$ cat src/rtl/ascon_pkg.sv
// ascon_pkg: shared ASCON types, round constants, S-box table and linear-layer rotations.
package ascon_pkg;

    typedef logic [319:0] state_t;
    // Word view of the state: x0 sits in the top element, so x_i = w[4-i].
    typedef logic [4:0][63:0] words_t;

    typedef enum logic [1:0] {IDLE, WAIT_AD, PERMUTE, DONE} fsm_t;

    // Indexed by the bit column {x0,x1,x2,x3,x4}, result in the same order.
    localparam logic [4:0] SBOX [32] = '{
        5'h04, 5'h0b, 5'h1f, 5'h14, 5'h1a, 5'h15, 5'h09, 5'h02,
        5'h1b, 5'h05, 5'h08, 5'h12, 5'h1d, 5'h03, 5'h06, 5'h1c,
        5'h1e, 5'h13, 5'h07, 5'h0e, 5'h00, 5'h0d, 5'h11, 5'h18,
        5'h10, 5'h0c, 5'h01, 5'h19, 5'h16, 5'h0a, 5'h0f, 5'h17
    };

    localparam int ROT_A [5] = '{19, 61, 1, 10, 7};
    localparam int ROT_B [5] = '{28, 39, 6, 17, 41};

    function automatic logic [7:0] round_const(input int k);
        return 8'(((15 - k) << 4) | k);
    endfunction

    function automatic logic [63:0] ror(input logic [63:0] x, input int r);
        return (x >> r) | (x << (64 - r));
    endfunction

endpackage

$ cat src/rtl/ascon_round.sv
// ascon_round: one combinational ASCON round (constant add, S-box, linear diffusion).
module ascon_round
    import ascon_pkg::*;
(
    input  state_t     s_in,
    input  logic [7:0] rc,
    output state_t     s_out
);

    words_t     w_in;
    words_t     w_s;
    words_t     w_out;
    logic [4:0] col;

    always_comb begin
        w_in    = s_in;
        w_in[2] = s_in[191:128] ^ {56'd0, rc};
        w_s     = '0;
        col     = '0;
        for (int b = 0; b < 64; b++) begin
            col = SBOX[{w_in[4][b], w_in[3][b], w_in[2][b], w_in[1][b], w_in[0][b]}];
            for (int i = 0; i < 5; i++) w_s[i][b] = col[i];
        end
        w_out = '0;
        for (int i = 0; i < 5; i++)
            w_out[4-i] = w_s[4-i] ^ ror(w_s[4-i], ROT_A[i]) ^ ror(w_s[4-i], ROT_B[i]);
    end

    assign s_out = w_out;

endmodule

$ cat src/rtl/ascon_ad_absorb.sv
// ascon_ad_absorb: absorbs associated-data blocks into an ASCON state using p^b,
// RPC rounds per clock, and applies the final domain-separation bit.
module ascon_ad_absorb
    import ascon_pkg::*;
#(
    parameter int RATE      = 64,
    parameter int PB_ROUNDS = 6,
    parameter int RPC       = 1
) (
    input  logic            clk,
    input  logic            rst_n,
    input  logic            start,
    input  logic            ad_empty,
    input  logic [319:0]    state_in,
    input  logic            ad_valid,
    output logic            ad_ready,
    input  logic [RATE-1:0] ad_data,
    input  logic            ad_last,
    output logic            busy,
    output logic            done,
    output logic [319:0]    state_out
);

    localparam int CYCLES = PB_ROUNDS / RPC;

    if (PB_ROUNDS % RPC != 0) begin : g_bad_rpc
        $error("PB_ROUNDS must be a multiple of RPC");
    end
    if (RATE != 64 && RATE != 128) begin : g_bad_rate
        $error("RATE must be 64 or 128");
    end

    fsm_t       fsm_q, fsm_d;
    state_t     st_q, st_d;
    logic [3:0] cnt_q, cnt_d;
    logic       last_q, last_d;
    state_t     chain [RPC+1];

    assign chain[0] = st_q;

    for (genvar j = 0; j < RPC; j++) begin : g_rnd
        logic [7:0] rc;
        assign rc = round_const(12 - PB_ROUNDS + int'(cnt_q) * RPC + j);
        ascon_round u_round (
            .s_in  (chain[j]),
            .rc    (rc),
            .s_out (chain[j+1])
        );
    end

    always_comb begin
        fsm_d    = fsm_q;
        st_d     = st_q;
        cnt_d    = cnt_q;
        last_d   = last_q;
        ad_ready = 1'b0;
        done     = 1'b0;
        case (fsm_q)
            IDLE: begin
                if (start) begin
                    st_d  = ad_empty ? state_in ^ 320'd1 : state_in;
                    fsm_d = ad_empty ? DONE : WAIT_AD;
                end
            end
            WAIT_AD: begin
                ad_ready = 1'b1;
                if (ad_valid) begin
                    st_d   = st_q ^ {ad_data, {(320-RATE){1'b0}}};
                    last_d = ad_last;
                    cnt_d  = '0;
                    fsm_d  = PERMUTE;
                end
            end
            PERMUTE: begin
                cnt_d = cnt_q + 4'd1;
                st_d  = chain[RPC];
                if (cnt_q == 4'(CYCLES - 1)) begin
                    st_d  = last_q ? chain[RPC] ^ 320'd1 : chain[RPC];
                    fsm_d = last_q ? DONE : WAIT_AD;
                end
            end
            default: begin
                done  = 1'b1;
                fsm_d = IDLE;
            end
        endcase
    end

    always_ff @(posedge clk or negedge rst_n) begin
        if (!rst_n) begin
            fsm_q  <= IDLE;
            st_q   <= '0;
            cnt_q  <= '0;
            last_q <= 1'b0;
        end else begin
            fsm_q  <= fsm_d;
            st_q   <= st_d;
            cnt_q  <= cnt_d;
            last_q <= last_d;
        end
    end

    assign busy      = (fsm_q != IDLE);
    assign state_out = st_q;

endmodule

$ cat config.mk
export PLATFORM = asap7
export DESIGN_NAME = ascon_ad_absorb
export DESIGN_NICKNAME = d
export VERILOG_FILES = /design/src/rtl/ascon_pkg.sv /design/src/rtl/ascon_round.sv /design/src/rtl/ascon_ad_absorb.sv
export SDC_FILE = /design/constraint.sdc
export NUM_CORES = 2
export LEC_CHECK = 0
export ABC_AREA = 1
export BUFFER_PORTS_ARGS = -buffer_cell BUFx2_ASAP7_75t_R
export CAP_MARGIN = 20
export CORE_MARGIN = 2
export CORE_UTILIZATION = 59
export CORNER = TC
export CTS_CLUSTER_SIZE = 20
export DETAILED_ROUTE_END_ITERATION = 10
export GPL_ROUTABILITY_DRIVEN = 1
export GPL_TIMING_DRIVEN = 0
export PLACE_DENSITY = 0.95
export SETUP_SLACK_MARGIN = 40.0
export SLEW_MARGIN = 20
export SYNTH_ARGS = -nofsm -noshare
export SYNTH_HDL_FRONTEND = slang
export SYNTH_SLANG_ARGS = --single-unit
$ cat constraint.sdc
# times in ps, capacitances in fF
create_clock -name clk -period 425 [get_ports clk]
set_input_delay 63.75 -clock clk [delete_from_list [all_inputs] [get_ports clk]]
set_output_delay 63.75 -clock clk [all_outputs]
set_load 1 [all_outputs]
$ cat asap7_excerpts/config.mk
# From asap7/config.mk (excerpt)
# A value set with ?= is a default, which the design's own settings replace.
export DONT_USE_CELLS          = *x1p*_ASAP7* *xp*_ASAP7*
export DONT_USE_CELLS          += SDF* ICG*
export MIN_ROUTING_LAYER       ?= M2
export MIN_CLK_ROUTING_LAYER   ?= M4
export MAX_ROUTING_LAYER       ?= M7
$ cat asap7_excerpts/tech.lef
# From asap7/lef/asap7_tech_1x_201209.lef (excerpt)
LAYER M1
  TYPE ROUTING ;
  DIRECTION VERTICAL ;
  PITCH 0.036 ;
  WIDTH 0.018 ;
END M1
LAYER M2
  TYPE ROUTING ;
  DIRECTION HORIZONTAL ;
  WIDTH 0.018 ;
  PITCH 0.045 0.036 ;
END M2
LAYER M3
  TYPE ROUTING ;
  DIRECTION VERTICAL ;
  PITCH 0.036 ;
  WIDTH 0.018 ;
END M3
LAYER M4
  TYPE ROUTING ;
  DIRECTION HORIZONTAL ;
  PITCH 0.048 ;
  WIDTH 0.024 ;
END M4
LAYER M5
  TYPE ROUTING ;
  DIRECTION VERTICAL ;
  PITCH 0.048 ;
  WIDTH 0.024 ;
END M5
LAYER M6
  TYPE ROUTING ;
  DIRECTION HORIZONTAL ;
  PITCH 0.064 ;
  WIDTH 0.032 ;
END M6
LAYER M7
  TYPE ROUTING ;
  DIRECTION VERTICAL ;
  PITCH 0.064 ;
  WIDTH 0.032 ;
  TYPE ROUTING ;
  DIRECTION VERTICAL ;
END M7
# From asap7/lef/asap7sc7p5t_28_R_1x_220121a.lef (excerpt)
SITE asap7sc7p5t
  CLASS CORE ;
  SIZE 0.054 BY 0.270 ;
END asap7sc7p5t
$ cat asap7_excerpts/setRC.tcl
# From asap7/setRC.tcl (excerpt)
# Resistance in kohm and capacitance in fF, per um of wire. Final timing uses extracted values instead.
set_layer_rc -layer M2 -resistance 4.62311E-02 -capacitance 1.84542E-01
set_layer_rc -layer M3 -resistance 3.63251E-02 -capacitance 1.53955E-01
set_layer_rc -layer M4 -resistance 2.03083E-02 -capacitance 1.89434E-01
set_layer_rc -layer M5 -resistance 1.93005E-02 -capacitance 1.71593E-01
set_layer_rc -layer M6 -resistance 1.18619E-02 -capacitance 1.76146E-01
set_layer_rc -layer M7 -resistance 1.25311E-02 -capacitance 1.47030E-01
set_wire_rc -signal -resistance 3.23151E-02 -capacitance 1.73323E-01
set_wire_rc -clock -resistance 5.13971E-02 -capacitance 1.44549E-01
$ cat asap7_excerpts/cells.lib
/* Parts of the Liberty data used for synthesis and timing (excerpt, values as in the source).
   Cells: for some kinds of gate, the type with the most total area after synthesis. It also covers
   part of the worst setup path after synthesis. Delay tables are given for some arcs of that path.
   All files have the units and conditions of the first. Everything else is left out. */
/* asap7/lib/NLDM/asap7sc7p5t_AO_RVT_TT_nldm_211120.lib.gz */
library (asap7sc7p5t_AO_RVT_TT_nldm_211120) {
  delay_model : table_lookup;
  capacitive_load_unit (1,ff);
  leakage_power_unit : "1pW";
  time_unit : "1ps";
  voltage_unit : "1V";
  nom_temperature : 25;
  nom_voltage : 0.7;
  operating_conditions (PVT_0P7V_25C) {
    process : 1;
    temperature : 25;
    voltage : 0.7;
  }
  cell (AOI21x1_ASAP7_75t_R) {
    area : 0.11664;
    leakage_power () {
      value : 126.959;
    }
    pin (Y) {
      direction : output;
      function : "(!A1 * !B) + (!A2 * !B)";
      max_capacitance : 23.04;
    }
    pin (A1) {
      direction : input;
      capacitance : 1.11252;
      rise_capacitance : 1.09883;
      fall_capacitance : 1.11252;
    }
    pin (A2) {
      direction : input;
      capacitance : 0.963289;
      rise_capacitance : 0.963289;
      fall_capacitance : 0.962465;
    }
    pin (B) {
      direction : input;
      capacitance : 1.13437;
      rise_capacitance : 1.13437;
      fall_capacitance : 1.1324;
    }
  }
}
/* asap7/lib/NLDM/asap7sc7p5t_OA_RVT_TT_nldm_211120.lib.gz */
library (asap7sc7p5t_OA_RVT_TT_nldm_211120) {
  lu_table_template (delay_template_7x7_x1) {
    variable_1 : input_net_transition;
    variable_2 : total_output_net_capacitance;
  }
  cell (OAI21x1_ASAP7_75t_R) {
    area : 0.11664;
    pin (Y) {
      direction : output;
      function : "(!A1 * !A2) + (!B)";
      max_capacitance : 46.08;
      timing () {
        related_pin : "A1";
        timing_sense : negative_unate;
        timing_type : combinational;
        cell_fall (delay_template_7x7_x1) {
          index_1 ("5, 10, 20, 40, 80, 160, 320");
          index_2 ("0.72, 1.44, 2.88, 5.76, 11.52, 23.04, 46.08");
          values ( \
            "7.64595, 9.78613, 13.9435, 22.1568, 38.5133, 71.1851, 136.515", \
            "8.78214, 10.9496, 15.1471, 23.3949, 39.765, 72.4456, 137.773", \
            "10.4612, 12.9974, 17.48, 25.8351, 42.2298, 74.9463, 140.161", \
            "12.9795, 16.0822, 21.3603, 30.4874, 47.0291, 79.747, 144.937", \
            "16.2554, 20.3794, 27.0943, 38.0057, 56.4349, 89.3578, 154.443", \
            "20.0422, 25.7636, 34.7543, 49.0812, 71.4362, 107.899, 173.718", \
            "24.0582, 31.8729, 44.2144, 63.6931, 92.9993, 138.167, 212.049" \
          );
        }
      }
    }
    pin (A1) {
      direction : input;
      capacitance : 1.1124;
      rise_capacitance : 1.1124;
      fall_capacitance : 1.09705;
    }
    pin (A2) {
      direction : input;
      capacitance : 0.952497;
      rise_capacitance : 0.952497;
      fall_capacitance : 0.952422;
    }
    pin (B) {
      direction : input;
      capacitance : 1.25069;
      rise_capacitance : 1.24855;
      fall_capacitance : 1.25069;
    }
  }
}
/* asap7/lib/NLDM/asap7sc7p5t_SEQ_RVT_TT_nldm_220123.lib */
library (asap7sc7p5t_SEQ_RVT_TT_nldm_220123) {
  cell (DFFASRHQNx1_ASAP7_75t_R) {
    area : 0.37908;
    leakage_power () {
      value : 288.555;
    }
    pin (QN) {
      direction : output;
      function : "IQN";
      max_capacitance : 46.08;
    }
    pin (CLK) {
      direction : input;
      capacitance : 0.462899;
      rise_capacitance : 0.462899;
      fall_capacitance : 0.461096;
    }
    pin (D) {
      direction : input;
      capacitance : 0.561679;
      rise_capacitance : 0.561679;
      fall_capacitance : 0.558755;
    }
    pin (RESETN) {
      direction : input;
      capacitance : 0.73979;
      rise_capacitance : 0.73979;
      fall_capacitance : 0.737324;
    }
    pin (SETN) {
      direction : input;
      capacitance : 1.07945;
      rise_capacitance : 1.07724;
      fall_capacitance : 1.07945;
    }
    ff (IQN,IQNN) {
      clear : "!SETN";
      clocked_on : "CLK";
      next_state : "!D";
      preset : "!RESETN";
    }
  }
}
/* asap7/lib/NLDM/asap7sc7p5t_SIMPLE_RVT_TT_nldm_211120.lib.gz */
library (asap7sc7p5t_SIMPLE_RVT_TT_nldm_211120) {
  lu_table_template (delay_template_7x7_x1) {
    variable_1 : input_net_transition;
    variable_2 : total_output_net_capacitance;
  }
  cell (AND2x2_ASAP7_75t_R) {
    area : 0.08748;
    pin (Y) {
      direction : output;
      function : "(A * B)";
      max_capacitance : 92.16;
      timing () {
        related_pin : "B";
        timing_sense : positive_unate;
        timing_type : combinational;
        cell_fall (delay_template_7x7_x1) {
          index_1 ("5, 10, 20, 40, 80, 160, 320");
          index_2 ("1.44, 2.88, 5.76, 11.52, 23.04, 46.08, 92.16");
          values ( \
            "19.0076, 22.1021, 27.4, 37.0981, 55.9564, 93.4625, 168.359", \
            "20.6979, 23.8095, 29.1045, 38.8141, 57.6798, 95.1968, 170.106", \
            "24.3725, 27.4639, 32.7735, 42.4365, 61.305, 98.8263, 173.737", \
            "30.8326, 34.0313, 39.3245, 49.0644, 67.8802, 105.382, 180.273", \
            "39.9316, 43.3393, 48.9381, 58.8166, 77.7734, 115.191, 190.062", \
            "52.7046, 56.5145, 62.5248, 72.6568, 91.5942, 129.17, 203.843", \
            "70.514, 74.9035, 81.5415, 92.181, 111.274, 148.692, 223.792" \
          );
        }
      }
    }
    pin (A) {
      direction : input;
      capacitance : 0.483326;
      rise_capacitance : 0.483326;
      fall_capacitance : 0.470103;
    }
    pin (B) {
      direction : input;
      capacitance : 0.526322;
      rise_capacitance : 0.526025;
      fall_capacitance : 0.526322;
    }
  }
  cell (OR3x1_ASAP7_75t_R) {
    area : 0.08748;
    pin (Y) {
      direction : output;
      function : "(A) + (B) + (C)";
      max_capacitance : 46.08;
      timing () {
        related_pin : "A";
        timing_sense : positive_unate;
        timing_type : combinational;
        cell_fall (delay_template_7x7_x1) {
          index_1 ("5, 10, 20, 40, 80, 160, 320");
          index_2 ("0.72, 1.44, 2.88, 5.76, 11.52, 23.04, 46.08");
          values ( \
            "25.7458, 29.3404, 35.2803, 45.5561, 64.7056, 102.143, 176.808", \
            "26.7856, 30.3813, 36.3023, 46.604, 65.7187, 103.179, 177.828", \
            "29.6559, 33.2429, 39.1567, 49.4658, 68.614, 106.062, 180.722", \
            "35.1281, 38.7962, 44.7739, 55.0552, 74.2353, 111.694, 186.353", \
            "43.2963, 47.0516, 53.1983, 63.8639, 83.2008, 120.714, 195.362", \
            "55.0486, 59.0514, 65.3853, 75.8466, 95.5756, 133.269, 208.129", \
            "72.1277, 76.5694, 83.3569, 94.335, 113.851, 151.605, 226.904" \
          );
        }
      }
    }
    pin (A) {
      direction : input;
      capacitance : 0.591509;
      rise_capacitance : 0.591509;
      fall_capacitance : 0.589412;
    }
    pin (B) {
      direction : input;
      capacitance : 0.553062;
      rise_capacitance : 0.541743;
      fall_capacitance : 0.553062;
    }
    pin (C) {
      direction : input;
      capacitance : 0.553348;
      rise_capacitance : 0.540973;
      fall_capacitance : 0.553348;
    }
  }
  cell (XOR2x2_ASAP7_75t_R) {
    area : 0.16038;
    leakage_power () {
      value : 239.295;
    }
    pin (Y) {
      direction : output;
      function : "(A * !B) + (!A * B)";
      max_capacitance : 92.16;
    }
    pin (A) {
      direction : input;
      capacitance : 0.920837;
      rise_capacitance : 0.839147;
      fall_capacitance : 0.920837;
    }
    pin (B) {
      direction : input;
      capacitance : 0.972031;
      rise_capacitance : 0.972031;
      fall_capacitance : 0.964337;
    }
  }
}
Word-level counts from Yosys, hierarchy flattened --
Memory sizes are Yosys's and may differ from the RTL's. Index checks and enable logic that the tools add are counted.
Storage, ports and cells: bits in registers 327, bits in read-only memories 10240, bits of input ports 390, output and inout port bits 323, word-level logic and storage cells 383, memories kept 64
Memories:
- (name not given) | words 32, width 5, rd ports 1, clocked after Yosys merged registers in 0, write ports 0, RTL line ascon_round.sv:21 | col = SBOX[{w_in[4][b], w_in[3][b], w_in[2][b], w_in[1][b], w_in[0][b]}];
- (name not given) | words 32, width 5, rd ports 1, clocked after Yosys merged registers in 0, write ports 0, RTL line ascon_round.sv:21
- (name not given) | words 32, width 5, rd ports 1, clocked after Yosys merged registers in 0, write ports 0, RTL line ascon_round.sv:21
- (name not given) | words 32, width 5, rd ports 1, clocked after Yosys merged registers in 0, write ports 0, RTL line ascon_round.sv:21
- (name not given) | words 32, width 5, rd ports 1, clocked after Yosys merged registers in 0, write ports 0, RTL line ascon_round.sv:21
- (name not given) | words 32, width 5, rd ports 1, clocked after Yosys merged registers in 0, write ports 0, RTL line ascon_round.sv:21
- 58 more memories
Cells by class: $add $sub $neg 3, magnitude comparators 64, equal/unequal tests 6, mux-type cells 144, bitwise logic cells 89, reductions and logical operators 9
Operator list (count):
- 320-bit case mux with 3 select lines | 1
- 320-bit two-way mux | 2
- 5-bit two-way mux | 128
- 64-bit bitwise XOR | 10
- 6-bit greater-or-equal comparator, second input constant | 64
- 5-bit inverter with 6-bit output | 64
- 320-bit bitwise XOR | 1
- 23-bit by 64-bit OR with 64-bit output | 1
- 25-bit by 64-bit OR with 64-bit output | 1
- 3-bit by 64-bit OR with 64-bit output | 1
- 36-bit by 64-bit OR with 64-bit output | 1
- 45-bit by 64-bit OR with 64-bit output | 1
- 47-bit by 64-bit OR with 64-bit output | 1
- 54-bit by 64-bit OR with 64-bit output | 1
- 57-bit by 64-bit OR with 64-bit output | 1
- 58-bit by 64-bit OR with 64-bit output | 1
- 63-bit by 64-bit OR with 64-bit output | 1
- 64-bit by 8-bit bitwise XOR with 64-bit output | 1
- 2-bit two-way mux | 5
- 8-bit by 6-bit OR with 8-bit output | 1
- 4-bit case mux with 2 select lines | 1
- 2-bit inequality test, second input constant | 3
- 2-bit case mux with 3 select lines | 1
- 3-bit AND reduction | 2
- other kinds (14) | 21

Longest topological paths before layout --
depth in word-level cells 15, depth in mapped cells 12, gate-level depth less buffers 11

Modules after synthesis --
Synthesis repeated with hierarchy kept, for this count alone.
Second synthesis, totals: cell total of the unflattened synthesis 4821, area, all modules 615.713 µm²
Modules (own cells, without submodules):
- ascon_ad_absorb | times used 1, cells each 2598, area an instance 338.562 µm², sequential area each 123.959 µm²
- ascon_round | times used 1, cells each 2223, area an instance 277.151 µm², sequential area each 0.000 µm²

Worst setup path before layout --
Ideal clock, no wire load.
kind flip-flop to flip-flop, start register cnt_q[1], end register st_q[121], in the netlist state_out[121], setup time 24.8 ps, arrival time 332.9 ps, required time 400.2 ps, slack 67.3 ps, stages on the path, launching flop included 11, path buffers 1, clock period less this slack 357.7 ps, path through DFFASRHQNx1 > BUFx6f > AOI21x1 > INVx3 > AOI21x1 > OAI21x1 > NAND2x2 > XNOR2x2 > AND2x2 > OR3x1 > AOI21x1
On the way: word-level cells in the longest chain between the ends 11
RTL lines:
- start, declared | RTL line ascon_ad_absorb.sv:35 | logic [3:0] cnt_q, cnt_d;
- start signal, assigned | RTL line ascon_ad_absorb.sv:98 | cnt_q <= cnt_d;
- 3-bit by 4-bit adder with 5-bit output | RTL line ascon_ad_absorb.sv:43 | assign rc = round_const(12 - PB_ROUNDS + int'(cnt_q) * RPC + j);
- 8-bit by 6-bit OR with 8-bit output | RTL line ascon_pkg.sv:22 | return 8'(((15 - k) << 4) | k);
- 64-bit by 8-bit bitwise XOR with 64-bit output | RTL line ascon_round.sv:17 | w_in[2] = s_in[191:128] ^ {56'd0, rc};
- 5-bit inverter with 6-bit output (implied by the code) | RTL line ascon_round.sv:21
- memory read 32 x 5 bit
- 5-bit two-way mux (implied by the code) (2 in a row) | RTL line ascon_round.sv:21
- 54-bit by 64-bit OR with 64-bit output | RTL line ascon_pkg.sv:26 | return (x >> r) | (x << (64 - r));
- 64-bit bitwise XOR (2 in a row) | RTL line ascon_round.sv:26 | w_out[4-i] = w_s[4-i] ^ ror(w_s[4-i], ROT_A[i]) ^ ror(w_s[4-i], ROT_B[i]);
- 320-bit case mux with 3 select lines | RTL line ascon_ad_absorb.sv:58 | case (fsm_q)
- end signal, assigned | RTL line ascon_ad_absorb.sv:97 | st_q <= st_d;
- end, declared | RTL line ascon_ad_absorb.sv:34 | state_t st_q, st_d;
Every way passes these cells. The select of a mux whose other input is x is not followed. A chain may end at the register's enable or synchronous reset.

Final worst setup path --
start register fsm_q[1], end register st_q[304], in the netlist state_out[304]
On the way: word-level cells in the longest chain between the ends 3, elaborated cells on any way between the ends 8, classes of those cells eq/ne: 4; mux: 1; reduce/logical: 3
RTL lines:
- start, declared | RTL line ascon_ad_absorb.sv:33 | fsm_t fsm_q, fsm_d;
- start signal, assigned | RTL line ascon_ad_absorb.sv:96 | fsm_q <= fsm_d;
- 2-bit by 1-bit equality test with 1-bit output, or another cell as far along | RTL line ascon_ad_absorb.sv:58
- 2-bit inequality test (no source line) / 3-bit nonzero test (equally long branches)
- 3-bit AND reduction (no source line)
Several ways; a longest one is shown, not always the timed one.

Cells and area after synthesis, for the excerpt's cell types --
Instances and area:
- DFFASRHQNx1 | count 327, total area 123.959 µm²
- XOR2x2 | count 667, total area 106.973 µm²
- AOI21x1 | count 339, total area 39.541 µm²
- OAI21x1 | count 163, total area 19.012 µm²
- AND2x2 | count 71, total area 6.211 µm²
- OR3x1 | count 36, total area 3.149 µm²
- other types (34) | count 2584, total area 252.540 µm²
- all cells | count 4187, total area 551.386 µm²

Worst setup path after synthesis, arc by arc --
Ideal clock, no wire load.
Launch: kind flip-flop to flip-flop, clock arrival at the launching flip-flop 0.0 ps
Arc by arc:
- DFFASRHQNx1 | timing arc CLK -> QN, edge in and out rise -> fall, input slew 0.0 ps, fanout 2, load capacitance 2.17 fF, cell delay 61.0 ps
- BUFx6f | timing arc A -> Y, edge in and out fall -> fall, input slew 33.0 ps, fanout 10, load capacitance 9.43 fF, cell delay 29.9 ps
- AOI21x1 | timing arc A2 -> Y, edge in and out fall -> rise, input slew 16.0 ps, fanout 7, load capacitance 9.94 fF, cell delay 49.1 ps
- INVx3 | timing arc A -> Y, edge in and out rise -> fall, input slew 90.9 ps, fanout 2, load capacitance 1.92 fF, cell delay 16.4 ps
- AOI21x1 | timing arc A2 -> Y, edge in and out fall -> rise, input slew 20.3 ps, fanout 4, load capacitance 4.56 fF, cell delay 29.4 ps
- OAI21x1 | timing arc A1 -> Y, edge in and out rise -> fall, input slew 47.4 ps, fanout 3, load capacitance 4.07 fF, cell delay 26.3 ps
- NAND2x2 | timing arc A -> Y, edge in and out fall -> rise, input slew 35.0 ps, fanout 2, load capacitance 2.46 fF, cell delay 22.5 ps
- XNOR2x2 | timing arc B -> Y, edge in and out rise -> fall, input slew 23.6 ps, fanout 2, load capacitance 1.54 fF, cell delay 39.2 ps
- AND2x2 | timing arc B -> Y, edge in and out fall -> fall, input slew 12.4 ps, fanout 1, load capacitance 0.59 fF, cell delay 19.7 ps
- OR3x1 | timing arc A -> Y, edge in and out fall -> fall, input slew 7.3 ps, fanout 1, load capacitance 0.96 fF, cell delay 27.4 ps
- AOI21x1 | timing arc A2 -> Y, edge in and out fall -> rise, input slew 13.8 ps, fanout 1, load capacitance 0.56 fF, cell delay 11.9 ps
At the end point: arrival time 332.9 ps, required time 400.2 ps, slack 67.3 ps

==> metrics.txt <==
Placed Instances=5510; Hold Path Depth=4; CTS H-tree lvls=1; top cell type's share of synthesized area=22.5%; setup violators final=0; Post-Syn Area per Cell=0.132 sq um; Final Max Tran Viols=0; GR Util M3=41.0%; Layout fillers=3782; Netlist cell types=40; # IOs=713; hold slack=-1.72 ps; Pre-Repair DR Iteration Count=7; violated checks=negative hold slack; min-delay worst type=input pin to flop; first-pass GRT wire length=31.3 mm; Main synth FF type=DFFASRHQNx1; hold path start=state_in[171]; Total Neg Setup Slack=0 ps; Setup WS pre-CTS=-11.8 ps; Post-Syn Instances=4187; DRC errors left=0; DP Wirelength=19.5 mm; CP max FO=10; critical path type=flop to flop; vias in the first global route=43300; critical path depth=11; Area contributors post-synth=DFFASRHQNx1 22%, XOR2x2 19%, XNOR2x2 9.2%; CTS Root Buffer Type=BUFx8; CTS tree=built; Detail Route Antenna Nets=0; register area share after synthesis=22.5%; most used cell along the critical path=BUFx6f; synthesized area=551 sq um; CP endpoint kind=flop; M2 wire length=5.11 mm; CP cell instances=BUFx6f, INVx2, NOR2x2, INVx1, OA22x2, AND2x4, INVx3, BUFx6f, BUFx4f, AOI221x1, AOI21x1; RSZ-0062 raised after global routing=true; Initial Util=59.8%; Tmin final=389 ps; WL M4=5.99 mm; Post-Layout Cell Count=5778; global route hottest layer=M3; Max Root-Sink Buffers=3; n_diodes=0; All-Layer GR Usage=22.7%; outcome=finished with violations; Max-Cap Viols=0; largest net degree at the start of global routing=76; FF-to-FF path depth=11; WP data required=502 ps; Crit. Startpoint=fsm_q[1]; clock latency at the later pin of the worst-skew pair=105 ps; Die Width=34.6 um; Ys Warns=1; Crit-path slowest cell=DFFASRHQNx1; CP top delay family=buffers and inverters; crit path setup slack, layout=35.6 ps; Worst-path clk slew=21 ps; RD Place Congestion=0.764; Tcrit/Tclk final=91.6%; worst path buffer plus inverter count=6; Core Area=923 sq um; relative slew slack=14.0%; Worst Tran Pin Value=275 ps; fin nets=5873; total die area=1200 sq um; post-synth top area cell=DFFASRHQNx1; vias=51500; Sink Count=327; chip height=34.6 um; Worst path max stage delay=59 ps; Post-Route Skew=15.1 ps; Util after Layout=71.0%; routed length per placed instance=4.13 um; M4 Usage GRT=18.1%; R2R Path Start=fsm_q[1]; Max Fclk=2.57 GHz; critical path arrival=466 ps; M2 usage=40.2%; detailed-routed wire length on M3=9.93 mm; fraction of final layout cells sized beyond drive strength 1=47.1%; final WL=23.9 mm; Layout area overhead=18.8%; Via density=8.91; async set-reset flop share out of synthesis=100%; total gr overflow=0; port bufs=712; Cell Rows=112; CTS buffer count=22; final hold violation count=3; Iter 0 DRT Violations=1377; crit path launch type=flop; Synth Register Bits=327
## synth_stat cells (19+ instances only)
| cell type | instances |
|---|---|
| NAND2x1 | 140 |
| AO22x1 | 19 |
| AOI21x1 | 339 |
| OAI21x1 | 163 |
| AOI221x1 | 49 |
| NOR2x1 | 407 |
| XOR2x2 | 667 |
| XNOR2x2 | 316 |
| AND2x2 | 71 |
| AO21x1 | 431 |
| AND3x1 | 60 |
| NAND3x1 | 24 |
| OA22x2 | 111 |
| OA21x2 | 115 |
| DFFASRHQNx1 | 327 |
| OR3x1 | 36 |
| INVx1 | 437 |
| BUFx2 | 273 |
| AOI22x1 | 131 |
## per-layer routing
metal	up-vias	part of all wire, %
M3	7345	42
M1	16000	-
M6	4	0.86
M2	26100	21
M7	-	0.017
M5	212	11
M4	1787	25
## registers in the layout, summed over array words and instances, names as in the netlist
name,count
cnt_q,4
last_q,1
state_out,320
fsm_q,2
## cells in the final DEF (no fill, tap or decap), types with 36 or more instances in the layout
cell,synthesis,layout
OAI21x1,163,163
INVx1,437,434
DFFASRHQNx1,327,327
NOR2x1,407,403
BUFx2,273,1172
AOI21x1,339,339
XOR2x2,667,667
AO21x1,431,431
NAND2x1,140,140
AND3x1,60,60
AOI221x1,49,49
TIEHIx1,1,327
XNOR2x2,316,316
OA22x2,111,111
OR3x1,36,36
OA21x2,115,115
AND2x2,71,70
AOI22x1,131,131
## cell type report
type	count	area, sq um	share of cell area, %
Buffer	288	22.5	3.43
Clock inverter	4	0.379	0.0579
Timing Repair Buffer	946	71.1	10.9
Tie cell	327	14.3	2.18
Clock buffer	34	8.65	1.32
Sequential cell	327	124	18.9
Tap cell	281	8.19	1.25
Inverter	447	19.8	3.02
Multi-Input combinational cell	3124	386	59.0
## through the flow
stage / hold slack, ps / instance area, sq um
after floorplan: 42.6 / 566
after global placement: 70.9 / 626
after detailed placement: 72.0 / 628
after CTS: 0.0908 / 653
after global routing: 0.522 / 655
final: -1.72 / 655
## cells by family after synthesis
family | after synthesis | synth area share [%]
compound gates | 1377 | 28.8
xor+xnor | 985 | 28.7
flops | 327 | 22.5
simple gates | 762 | 12.6
other cells | 1 | 0.00793
buf+inv | 735 | 7.49
## final timing paths
kind | slack (ps) | endpoint
hold / removal | -2 | state_out[171]
setup reg to reg | 36 | state_out[304]
min in group asynchronous | 4 | state_out[49]
hold reg to reg | 72 | state_out[145]
setup / recovery | 36 | state_out[304]
max in group asynchronous | 208 | state_out[10]
## tightest hold or removal path: stages
cell     delay, ps
BUFx2           15
BUFx2           18
AOI21x1         11
AOI22x1         10
## what timing repair did
| action | 4_1_cts | 5_1_grt |
|---|---|---|
| endpoints found under the hold margin | 226 | 2 |
| resized for setup | 28 | 25 |
| endpoints found under the setup margin | 115 | 184 |
| cloned | 0 | 0 |
| hold buffers | 207 | 2 |
| setup buffers | 8 | 13 |
| pin swaps | 2 | 6 |
Power is not shown: default switching activity piles up to over one toggle a cycle in this logic, so the estimate is an artifact.
